<file path="src/rtl/ir_prefetch_queue.sv">
// Instruction register with prefetch queue: assembles 1/2-byte instructions from the
// fetch bus and buffers up to DEPTH decoded entries for the control unit.
module ir_prefetch_queue #(
  parameter int                   DATA_W    = 8,
  parameter int                   OPC_W     = 4,
  parameter int                   DEPTH     = 4,
  parameter logic [2**OPC_W-1:0]  LONG_MASK = 16'h0FF0
) (
  input  logic                         clk,
  input  logic                         rst_n,
  input  logic                         flush,
  input  logic                         in_valid,
  input  logic [DATA_W-1:0]            in_data,
  output logic                         in_ready,
  output logic                         out_valid,
  input  logic                         out_ready,
  output logic [OPC_W-1:0]             ins,
  output logic [DATA_W-OPC_W-1:0]      addr_reg,
  output logic [DATA_W-1:0]            addr_mem,
  output logic                         out_long,
  output logic [$clog2(DEPTH+1)-1:0]   count
);
  localparam int PTR_W = $clog2(DEPTH);
  localparam int CNT_W = $clog2(DEPTH+1);
  localparam logic [CNT_W-1:0] DEPTH_C = CNT_W'(DEPTH);
  localparam logic [PTR_W-1:0] LAST_P  = PTR_W'(DEPTH-1);

  typedef enum logic {S_OP, S_OPR} state_t;

  state_t             state, state_nxt;
  logic [DATA_W-1:0]  hold;
  logic               hold_ld;
  logic [PTR_W-1:0]   rd_ptr, wr_ptr;
  logic [DATA_W-1:0]  q_first  [DEPTH];
  logic [DATA_W-1:0]  q_second [DEPTH];
  logic               q_long   [DEPTH];

  logic               accept, push, pop;
  logic [DATA_W-1:0]  push_first, push_second;
  logic               push_long;

  // Ready comes from registered occupancy only, so out_ready never reaches in_ready.
  assign in_ready  = (count < DEPTH_C);
  assign out_valid = (count != '0);
  assign accept    = in_valid & in_ready;
  assign pop       = out_valid & out_ready;

  always_ff @(posedge clk) begin
    if (!rst_n || flush) state <= S_OP;
    else                 state <= state_nxt;
  end

  always_comb begin
    state_nxt   = state;
    push        = 1'b0;
    hold_ld     = 1'b0;
    push_first  = in_data;
    push_second = '0;
    push_long   = 1'b0;
    if (accept) begin
      case (state)
        S_OP: begin
          if (LONG_MASK[in_data[DATA_W-1 -: OPC_W]]) begin
            hold_ld   = 1'b1;
            state_nxt = S_OPR;
          end else begin
            push = 1'b1;
          end
        end
        S_OPR: begin
          push        = 1'b1;
          push_first  = hold;
          push_second = in_data;
          push_long   = 1'b1;
          state_nxt   = S_OP;
        end
        default: state_nxt = S_OP;
      endcase
    end
  end

  always_ff @(posedge clk) begin
    if (!rst_n || flush) hold <= '0;
    else if (hold_ld)    hold <= in_data;
  end

  // Flush drops any push/pop of the same cycle along with the queue contents.
  always_ff @(posedge clk) begin
    if (!rst_n || flush) begin
      rd_ptr <= '0;
      wr_ptr <= '0;
      count  <= '0;
    end else begin
      if (push) wr_ptr <= (wr_ptr == LAST_P) ? '0 : wr_ptr + 1'b1;
      if (pop)  rd_ptr <= (rd_ptr == LAST_P) ? '0 : rd_ptr + 1'b1;
      case ({push, pop})
        2'b10:   count <= count + 1'b1;
        2'b01:   count <= count - 1'b1;
        default: count <= count;
      endcase
    end
  end

  always_ff @(posedge clk) begin
    if (rst_n && !flush && push) begin
      q_first[wr_ptr]  <= push_first;
      q_second[wr_ptr] <= push_second;
      q_long[wr_ptr]   <= push_long;
    end
  end

  always_comb begin
    ins      = '0;
    addr_reg = '0;
    addr_mem = '0;
    out_long = 1'b0;
    if (out_valid) begin
      ins      = q_first[rd_ptr][DATA_W-1 -: OPC_W];
      addr_reg = q_first[rd_ptr][DATA_W-OPC_W-1:0];
      addr_mem = q_second[rd_ptr];
      out_long = q_long[rd_ptr];
    end
  end
endmodule
</file>
<file path="config.mk">
export PLATFORM = asap7
export DESIGN_NAME = ir_prefetch_queue
export DESIGN_NICKNAME = d
export VERILOG_FILES = /design/src/rtl/ir_prefetch_queue.sv
export SDC_FILE = /design/constraint.sdc
export NUM_CORES = 1
export LEC_CHECK = 0
export BUFFER_PORTS_ARGS = -buffer_cell BUFx4_ASAP7_75t_R
export CAP_MARGIN = 5
export CORE_UTILIZATION = 54
export CORNER = BC
export DETAILED_ROUTE_END_ITERATION = 8
export PLACE_DENSITY = 0.77
export SLEW_MARGIN = 5
export SYNTH_ARGS = -nofsm -noshare
export SYNTH_HDL_FRONTEND = slang
export SYNTH_SLANG_ARGS = --single-unit
</file>
<file path="constraint.sdc">
# times in ps, capacitances in fF
create_clock -name clk -period 170 [get_ports clk]
set_input_delay 34 -clock clk [delete_from_list [all_inputs] [get_ports clk]]
set_output_delay 34 -clock clk [all_outputs]
set_load 1 [all_outputs]
</file>
==> results of run 1 <==
==> path summary, 6_finish.rpt <==
path,from,endpoint,slack (ps),cells past startpoint
max,register,addr_mem[4],-60,6
min,flush,wr_ptr[1],6,3
max reg2reg,count[2],q_first[1][0],-34,8
min reg2reg,q_second[3][0],q_second[3][0],35,1
==> through the flow <==
stage / total power (uW) / hold slack (ps) / cells
after detailed placement: 1400 / 35.0 / 610
final: 2030 / 6.14 / 655
after global placement: 1390 / 34.9 / 610
after CTS: 2010 / 4.20 / 645
after floorplan: 1320 / 34.0 / 495
after global routing: 2070 / 4.05 / 655
==> state kept, by name, summed over array words and instances (netlist names), named ones only <==
register  cells
q_first      32
wr_ptr        2
count         3
hold          8
q_long        4
rd_ptr        2
q_second     32
state         1
==> power by group through the flow <==
stage          registers, uW  clock network, uW  logic [uW]
2_1_floorplan           1000                  0         316
3_3_place_gp            1010                  0         377
3_5_place_dp            1020                  0         383
4_1_cts                  992                610         406
5_1_grt                  997                631         440
6_report                 993                609         424
==> what timing repair did <==
action                     in CTS  in global routing
gates resized for setup        85                 20
setup endpoints to repair      28                105
setup buffers                  12                  5
pin swaps                      70                 32
cloned                          7                  6
==> metal layers <==
layer	GRT usage [%]	share of wire, %
M7	0	0
M6	0	0
M5	3.09	2.0
M4	2.26	12
M3	22.2	51
M2	24.5	35
==> kinds of logic (layout without fill, tap and decap cells) <==
family                 Yosys count  count (layout)  share of synthesized area (%)
AO/OA/AOI/OAI                  179             180                           30.7
XOR/XNOR                         5               5                           1.30
buffers and inverters           98             177                           9.63
flip-flops                      86              86                           39.8
AND/OR/NAND/NOR                127             129                           18.5
==> cell usage in the layout, fill, tap and decap left out, drive strengths merged <==
cell type  instances
AND2               9
AND3              28
AND4              10
AO21              37
AO32               1
AOI21             25
BUF              120
DFFHQN            86
INV               57
NAND2             49
NAND3              1
NOR2               3
OA21              40
OA211             44
OA31               1
OAI21             32
OR3               27
OR4                2
XNOR2              4
XOR2               1
==> tightest hold or removal path, cell delays in order <==
cell and delay, ps:
BUFx4 16, OR4x1 12, NAND2x1 5
==> final cells by class <==
cell class / count / area (um2) / area share [%]
flip-flops and latches: 86 / 25.1 / 32.0
repair buffers: 106 / 13.1 / 16.7
well taps: 78 / 2.27 / 2.90
inverters: 55 / 2.51 / 3.20
clock inverters: 2 / 0.175 / 0.223
clock buffers: 14 / 2.14 / 2.73
multi-input cells: 314 / 33.1 / 42.2
==> flow_metrics.tcl, run 1 <==
set metrics [dict create \
    grt-ovfl-total 0 \
    crit_path_start_kind "register" \
    cts-root-buf "BUFx4" \
    num_vias 4943 \
    grt.total_usage_pct 10.7 \
    start_util_pct 55.6 \
    placed_cell_area_um2 70.2 \
    detailedPlace.worstSlack_ps -5.87 \
    yosysMostFrequentCell "DFFHQNx1" \
    die_height_um 12.8 \
    post_drt_wl_per_cell_um 2.21 \
    wl_m3_um 737 \
    drt_first_pass_iters 2 \
    clkPwrFrac_pct 30.1 \
    cp_max_fo 6 \
    crit_type "reg -> out" \
    drtAntennaViolNets 0 \
    cts.sinks 86 \
    synthTopCellsByCount "DFFHQNx1 (86), INVx1 (54), NAND2x1 (46)" \
    port_buffers 34 \
    slowest_delay_ps 47 \
    hold_buffers 0 \
    slew_headroom_pct 85.9 \
    tightestPinTransition_ps 45.2 \
    fin_crit_sh_pct 135 \
    wl_m4_um 177 \
    drc 0 \
    antennaDiodeCount 0 \
    dieArea_um2 164 \
    io_pins 35 \
    synth_area_leaders "DFFHQNx1 (40%), OA211x2 (8.2%), NAND2x1 (6.4%)" \
    nets 585 \
    area_growth_pct 24.5 \
    grt_pass1_vias 4409 \
    syn_avg_cell_area_um2 0.127 \
    violations "setup timing" \
    leakage_uw 0.0609 \
    seq_area_frac_synth_pct 39.8 \
    critPathSlowestCell "DFFHQNx2" \
    setup_violations 102 \
    worst_slack_ps -59.8 \
    coreArea_um2 113 \
    utilization_pct 69.3 \
    critPathTopFamily "buffers and inverters" \
    min_path_type "in -> reg" \
    ir_worst_vdd_v 0.0135 \
    cts_htree_levels 3 \
    chipWidth_um 12.8 \
    pwr-share-seq_pct 49.0 \
    async_flop_share_pct 0 \
    cts_tree "done" \
    gp_congestion 0.547 \
    fin_crit_ps 230 \
    synth_cell_types 30 \
    switching_power_uw 538 \
    p_per_area_nw_per_um2 25800 \
    hold_viol_final 0 \
    outcome "finished with violations" \
    finalWirelength_um 1450 \
    hpwl_um 975 \
    nFillCells 529 \
    synthesis.nets 508 \
    clkTransAtPathRegs_ps 20 \
    grt_max_degree 21 \
    worstPathCellList "BUFx6f > BUFx12f > NAND2x1 > OA211x2 > OA21x2 > BUFx4" \
    drt-vias-per-instance 7.55 \
    cts_max_path_buffers 2 \
    fmax_ghz 4.35 \
    num_rows 39 \
    synthFlopType "DFFHQNx1" \
    arrival_ps 196 \
    drive_above_1_share_pct 42.1 \
    synth_area_um2 63.0 \
    stdcell_area_um2 78.4 \
    drv_cap 0 \
    synth_warnings 1 \
    ys_ff_latch 86 \
    slew_viol_final 0 \
    grt_pass1_wl_um 2210 \
    yosysTopAreaCellShare_pct 39.8 \
    finClkSkew_ps 3.31 \
    synth_top_cell_by_area "DFFHQNx1" \
    worst-endpoint-required_ps 136 \
    setup_tns_ps -2950 \
    switching_share_pct 26.6 \
    end_kind "output port" \
    initialDrtViolationCount 104 \
    p_int_uw 1490 \
    syn_inst 495 \
    crit_buf_inv 3 \
    rsz0062_at_grt "yes" \
    wl_m2_um 505 \
    clk-insertion-delay-late_ps 49 \
    numCtsBuffers 9 \
    comb_power_share_pct 20.9 \
]
Note: power is estimated with default switching activity, not from simulation.
==> run 2, diff against run 1 <==
--- a/config.mk
+++ b/config.mk
@@ -15,3 +15,4 @@
 export SYNTH_ARGS = -nofsm -noshare
 export SYNTH_HDL_FRONTEND = slang
 export SYNTH_SLANG_ARGS = --single-unit
+export TNS_END_PERCENT = 5
==> run 2 against run 1 <==
Against the previous run: the flow still finishes with violations (setup timing); flip-flop and latch count unchanged; non-clock buffer count decreased by 19; hold slack got worse by 0.96 ps; maximum frequency barely moved; cell count decreased by 3.4%; clock power about the same; wire length down 8.6%; largest cell class unchanged.
==> flow_metrics.tcl, run 2 (synthesis gave the netlist of run 1 again) <==
set metrics [dict create \
    outcome "finished with violations" \
    violations "setup timing" \
    cts-root-buf "BUFx4" \
    setup_violations 25 \
    start_util_pct 55.6 \
    cts_tree "done" \
    chipWidth_um 12.8 \
    area_growth_pct 17.9 \
    finalWirelength_um 1330 \
    switching_power_uw 521 \
    stdcell_area_um2 74.3 \
    end_kind "output port" \
    nets 563 \
    fin_crit_ps 230 \
    reg_top3 "q_first (32), q_second (32), hold (8)" \
    cts_htree_levels 3 \
    drtAntennaViolNets 0 \
    fmax_ghz 4.35 \
    cts.sinks 86 \
    placed_cell_area_um2 70.2 \
    tightestPinTransition_ps 55.7 \
    post_drt_wl_per_cell_um 2.09 \
    slew_headroom_pct 82.6 \
    whs_ps 5.18 \
    grt_pass1_wl_um 2140 \
    slew_viol_final 0 \
    p_per_area_nw_per_um2 26800 \
    finClkSkew_ps 2.88 \
    drc 0 \
    fin_crit_sh_pct 135 \
    dieArea_um2 164 \
    drv_cap 0 \
    hpwl_um 975 \
    crit_type "reg -> out" \
    drt_first_pass_iters 3 \
    antennaDiodeCount 0 \
    final_common_cell "DFFHQNx1" \
    cts_max_path_buffers 2 \
    detailedPlace.worstSlack_ps -5.87 \
    clk-insertion-delay-late_ps 49 \
    port_buffers 34 \
    drive_above_1_share_pct 38.2 \
    numCtsBuffers 9 \
    clkTransAtPathRegs_ps 21 \
    worst_slack_ps -59.9 \
    coreArea_um2 113 \
    ir_worst_vdd_v 0.0134 \
    crit_path_start_kind "register" \
    hold_viol_final 0 \
    drt-vias-per-instance 7.38 \
    switching_share_pct 26.2 \
    pwr-share-seq_pct 49.6 \
    p_int_uw 1470 \
    initialDrtViolationCount 108 \
    min_path_type "in -> reg" \
    grt_pass1_vias 4361 \
    arrival_ps 196 \
    grt.total_usage_pct 10.3 \
    cp_max_fo 8 \
    num_rows 39 \
    comb_power_share_pct 19.8 \
    setup_tns_ps -1057 \
    worst-endpoint-required_ps 136 \
    grt-ovfl-total 0 \
    leakage_uw 0.0546 \
    rrSetupSlack_ps -3 \
    die_height_um 12.8 \
    final_cell_mix "DFFHQNx1 (84), INVx1 (51), OA211x2 (44), NAND2x1 (43), OA21x2 (39)" \
    num_vias 4670 \
    grt_max_degree 23 \
    rsz0062_at_grt "yes" \
    gp_congestion 0.547 \
    io_pins 35 \
    clkPwrFrac_pct 30.6 \
]
[run 2: cell count changes in the layout (fill, tap and decap cells not counted), sizes merged]
cell	before	now
BUF	120	101
OA21	40	39
AND2	9	7
[run 2: path summary, 6_finish.rpt]
path,from,endpoint,cells after the start
hold / removal,flush,wr_ptr[1],3
setup / recovery,register,addr_mem[7],6
hold reg to reg,q_second[3][0],q_second[3][0],1
setup reg to reg,count[2],q_first[0][1],6
[run 2: final cells by class]
class | instances | area [um2]
repair buffers | 87 | 10.1
clock inverters | 2 | 0.175
well taps | 78 | 2.27
clock buffers | 14 | 2.14
flip-flops and latches | 86 | 25.1
inverters | 55 | 2.49
multi-input cells | 311 | 32.0
fillers | 569 | 38.9
[run 2: routing by layer]
| metal | wire [um] | GRT usage, % | share of wire [%] | up-vias |
|---|---|---|---|---|
| M7 | 0 | 0 | 0 | - |
| M5 | 28 | 3.03 | 2.1 | 0 |
| M2 | 488 | 23.0 | 37 | 2561 |
| M4 | 131 | 2.26 | 9.9 | 27 |
| M3 | 678 | 21.7 | 51 | 277 |
| M6 | 0 | 0 | 0 | 0 |
| M1 | - | - | - | 1805 |
[run 2: stage by stage]
stage	total power, uW	util [%]	cells
2_1_floorplan	1320	-	495
3_3_place_gp	1390	62.0	610
3_5_place_dp	1400	62.0	610
4_1_cts	1990	65.5	633
5_1_grt	2030	65.6	633
6_report	1990	65.6	633
[run 2: critical path, cell delays in order, from the launching register on]
cell and delay, ps:
DFFHQNx2 47, BUFx6f 18, BUFx12f 15, NAND2x1 6
OA211x2 25, OA21x2 19, BUFx6f 12
[run 2: power groups by stage]
| stage | Combinational [uW] | Sequential (uW) | Clock, uW |
|---|---|---|---|
| after floorplan | 316 | 1000 | 0 |
| after global placement | 377 | 1010 | 0 |
| after detailed placement | 383 | 1020 | 0 |
| after CTS | 390 | 987 | 610 |
| after global routing | 410 | 992 | 631 |
| final | 393 | 986 | 608 |
[run 2: repair_timing]
item	CTS	global route
setup endpoints to repair	28	62
cloned	5	0
hold buffers	0	0
resized for setup	41	4
pin swaps	17	27
setup buffers	2	0
==> run 3, diff against run 2 <==
--- a/config.mk
+++ b/config.mk
@@ -10,6 +10,7 @@
 export CORE_UTILIZATION = 54
 export CORNER = BC
 export DETAILED_ROUTE_END_ITERATION = 8
+export MAX_ROUTING_LAYER = M5
 export PLACE_DENSITY = 0.77
 export SLEW_MARGIN = 5
 export SYNTH_ARGS = -nofsm -noshare
==> run 3 against run 2 <==
Against the previous run: the flow still finishes with violations (setup timing); register-to-register slack is essentially flat; sequential share of layout area shrank 0.073 points; clock-buffer cell count shrank 2; combinational power grew 3%; maximum frequency shrank 0.70%; core utilization grew 0.14 points; first-iteration DRC count shrank 15%; cell count is the same; wire length is the same; power shrank 6.6%; flip-flop and latch count is the same; cell area grew 0.22%; largest cell class unchanged.
==> flow_metrics.tcl, run 3 (synthesis gave the netlist of run 1 again) <==
set metrics [dict create \
    grt_max_degree 23 \
    leakage_uw 0.0554 \
    nFillCells 576 \
    crit_type "reg -> out" \
    p_per_area_nw_per_um2 25000 \
    rsz0062_at_grt "yes" \
    fin_crit_sh_pct 136 \
    regArea_um2 25.1 \
    grt.total_usage_pct 13.2 \
    finClkSkew_ps 2.81 \
    clk-insertion-delay-late_ps 48 \
    worst-endpoint-required_ps 136 \
    initialDrtViolationCount 92 \
    violations "setup timing" \
    comb_power_share_pct 21.7 \
    fin_crit_ps 231 \
    area_growth_pct 18.2 \
    slew_headroom_pct 83.0 \
    grt-ovfl-total 0 \
    critPathTopFamily "buffers and inverters" \
    cts_tree "done" \
    die_height_um 12.8 \
    clkPwrFrac_pct 24.8 \
    drv_cap 0 \
    drive_above_1_share_pct 39.5 \
    drc 0 \
    finalPower_uw 1860 \
    grt_pass1_wl_um 2110 \
    final_common_cell "DFFHQNx1" \
    antennaDiodeCount 0 \
    grt_pass1_vias 4295 \
    clkTransAtPathRegs_ps 22 \
    crit_buf_inv 3 \
    nets 563 \
    start_util_pct 55.6 \
    fmax_ghz 4.32 \
    hold_buffers 0 \
    worst_slack_ps -61.5 \
    cts_htree_levels 3 \
    cp_max_fo 8 \
    min_path_type "in -> reg" \
    crit_path_start_kind "register" \
    critPathSlowestCell "DFFHQNx2" \
    worstPathCellList "BUFx6f > BUFx12f > NAND2x1 > OA211x2 > OA21x2 > BUFx6f" \
    end_kind "output port" \
    drt_first_pass_iters 3 \
    outcome "finished with violations" \
    final_cell_mix "DFFHQNx1 (84), INVx1 (51), OA211x2 (44), OA21x2 (39)" \
    gp_congestion 0.592 \
    io_pins 35 \
    whs_ps 5.16 \
    hold_viol_final 0 \
    switching_power_uw 529 \
    dieArea_um2 164 \
    multi_input_area_um2 32.4 \
    slew_viol_final 0 \
    numCtsBuffers 9 \
    cp_common_cell "BUFx6f" \
    num_rows 39 \
    cts.sinks 86 \
    reg_top3 "q_first (32), q_second (32), hold (8)" \
    pwr-share-seq_pct 53.5 \
    post_drt_wl_per_cell_um 2.09 \
    port_buffers 34 \
    cts-root-buf "BUFx4" \
    coreArea_um2 113 \
    drtAntennaViolNets 0 \
    slowest_delay_ps 46 \
    setup_violations 27 \
    drt-vias-per-instance 7.40 \
    ir_worst_vdd_v 0.0137 \
    arrival_ps 197 \
    hpwl_um 978 \
    finalWirelength_um 1330 \
    tightestPinTransition_ps 54.3 \
    chipWidth_um 12.8 \
    switching_share_pct 28.5 \
    num_vias 4684 \
    cts_max_path_buffers 2 \
    p_int_uw 1330 \
]
-- run 3: cell count changes in the layout (fill, tap and decap cells not counted), sizes merged --
cell  change
BUF       -2
INV       +2
-- run 3: cell type report --
| cell class | count | area share (%) |
|---|---|---|
| multi-input combinational | 311 | 43.5 |
| tap | 78 | 3.06 |
| clock buffer | 12 | 1.70 |
| sequential | 86 | 33.7 |
| clock inverter | 4 | 0.470 |
| timing repair buffer | 87 | 14.1 |
| inverter | 55 | 3.35 |
-- run 3: worst reg2reg max path, delay by kind of cell, from the launching register on --
| family | cells | stage delay [ps] |
|---|---|---|
| AO/OA/AOI/OAI | 2 | 40 |
| buffers and inverters | 2 | 40 |
| flip-flops | 1 | 53 |
| AND/OR/NAND/NOR | 2 | 28 |
-- run 3: power groups by stage --
stage | logic (uW) | registers [uW] | clock network (uW)
floorplan | 316 | 1000 | 0
finish | 403 | 993 | 461
global route | 421 | 998 | 486
CTS | 388 | 986 | 464
detailed placement | 383 | 1020 | 0
global placement | 377 | 1010 | 0
-- run 3: what timing repair did --
action	4_1_cts	5_1_grt
resized for setup	30	35
cloned	5	0
endpoints found under the setup margin	28	65
pin swaps	9	39
setup buffers	2	0
-- run 3: worst paths after layout --
kind              slack [ps]  cells after the start             end            from
setup reg to reg          -2                      6   q_first[0][0]        count[2]
hold reg to reg           35                      1  q_second[3][0]  q_second[3][0]
setup / recovery         -61                      6     addr_mem[2]        register
hold / removal             5                      3       wr_ptr[1]           flush
-- run 3: layer usage --
metal,vias up,track usage [%],wire (um)
M7,-,-,0
M4,27,2.23,126
M6,0,-,0
M5,0,3.14,29
M3,281,20.9,671
M1,1804,-,-
M2,2572,23.1,499
-- run 3: metrics by stage --
stage	setup slack (ps)	util, %	setup TNS [ps]	area (um2)	instances
3_5_place_dp	-6.53	62.0	-132	70.2	610
2_1_floorplan	-4.14	-	-40.9	63.0	495
6_report	-61.5	65.8	-1076	74.4	633
4_1_cts	-60.5	64.7	-1061	73.2	633
5_1_grt	-66.3	65.8	-1266	74.4	633
3_3_place_gp	-4.31	62.0	-113	70.2	610
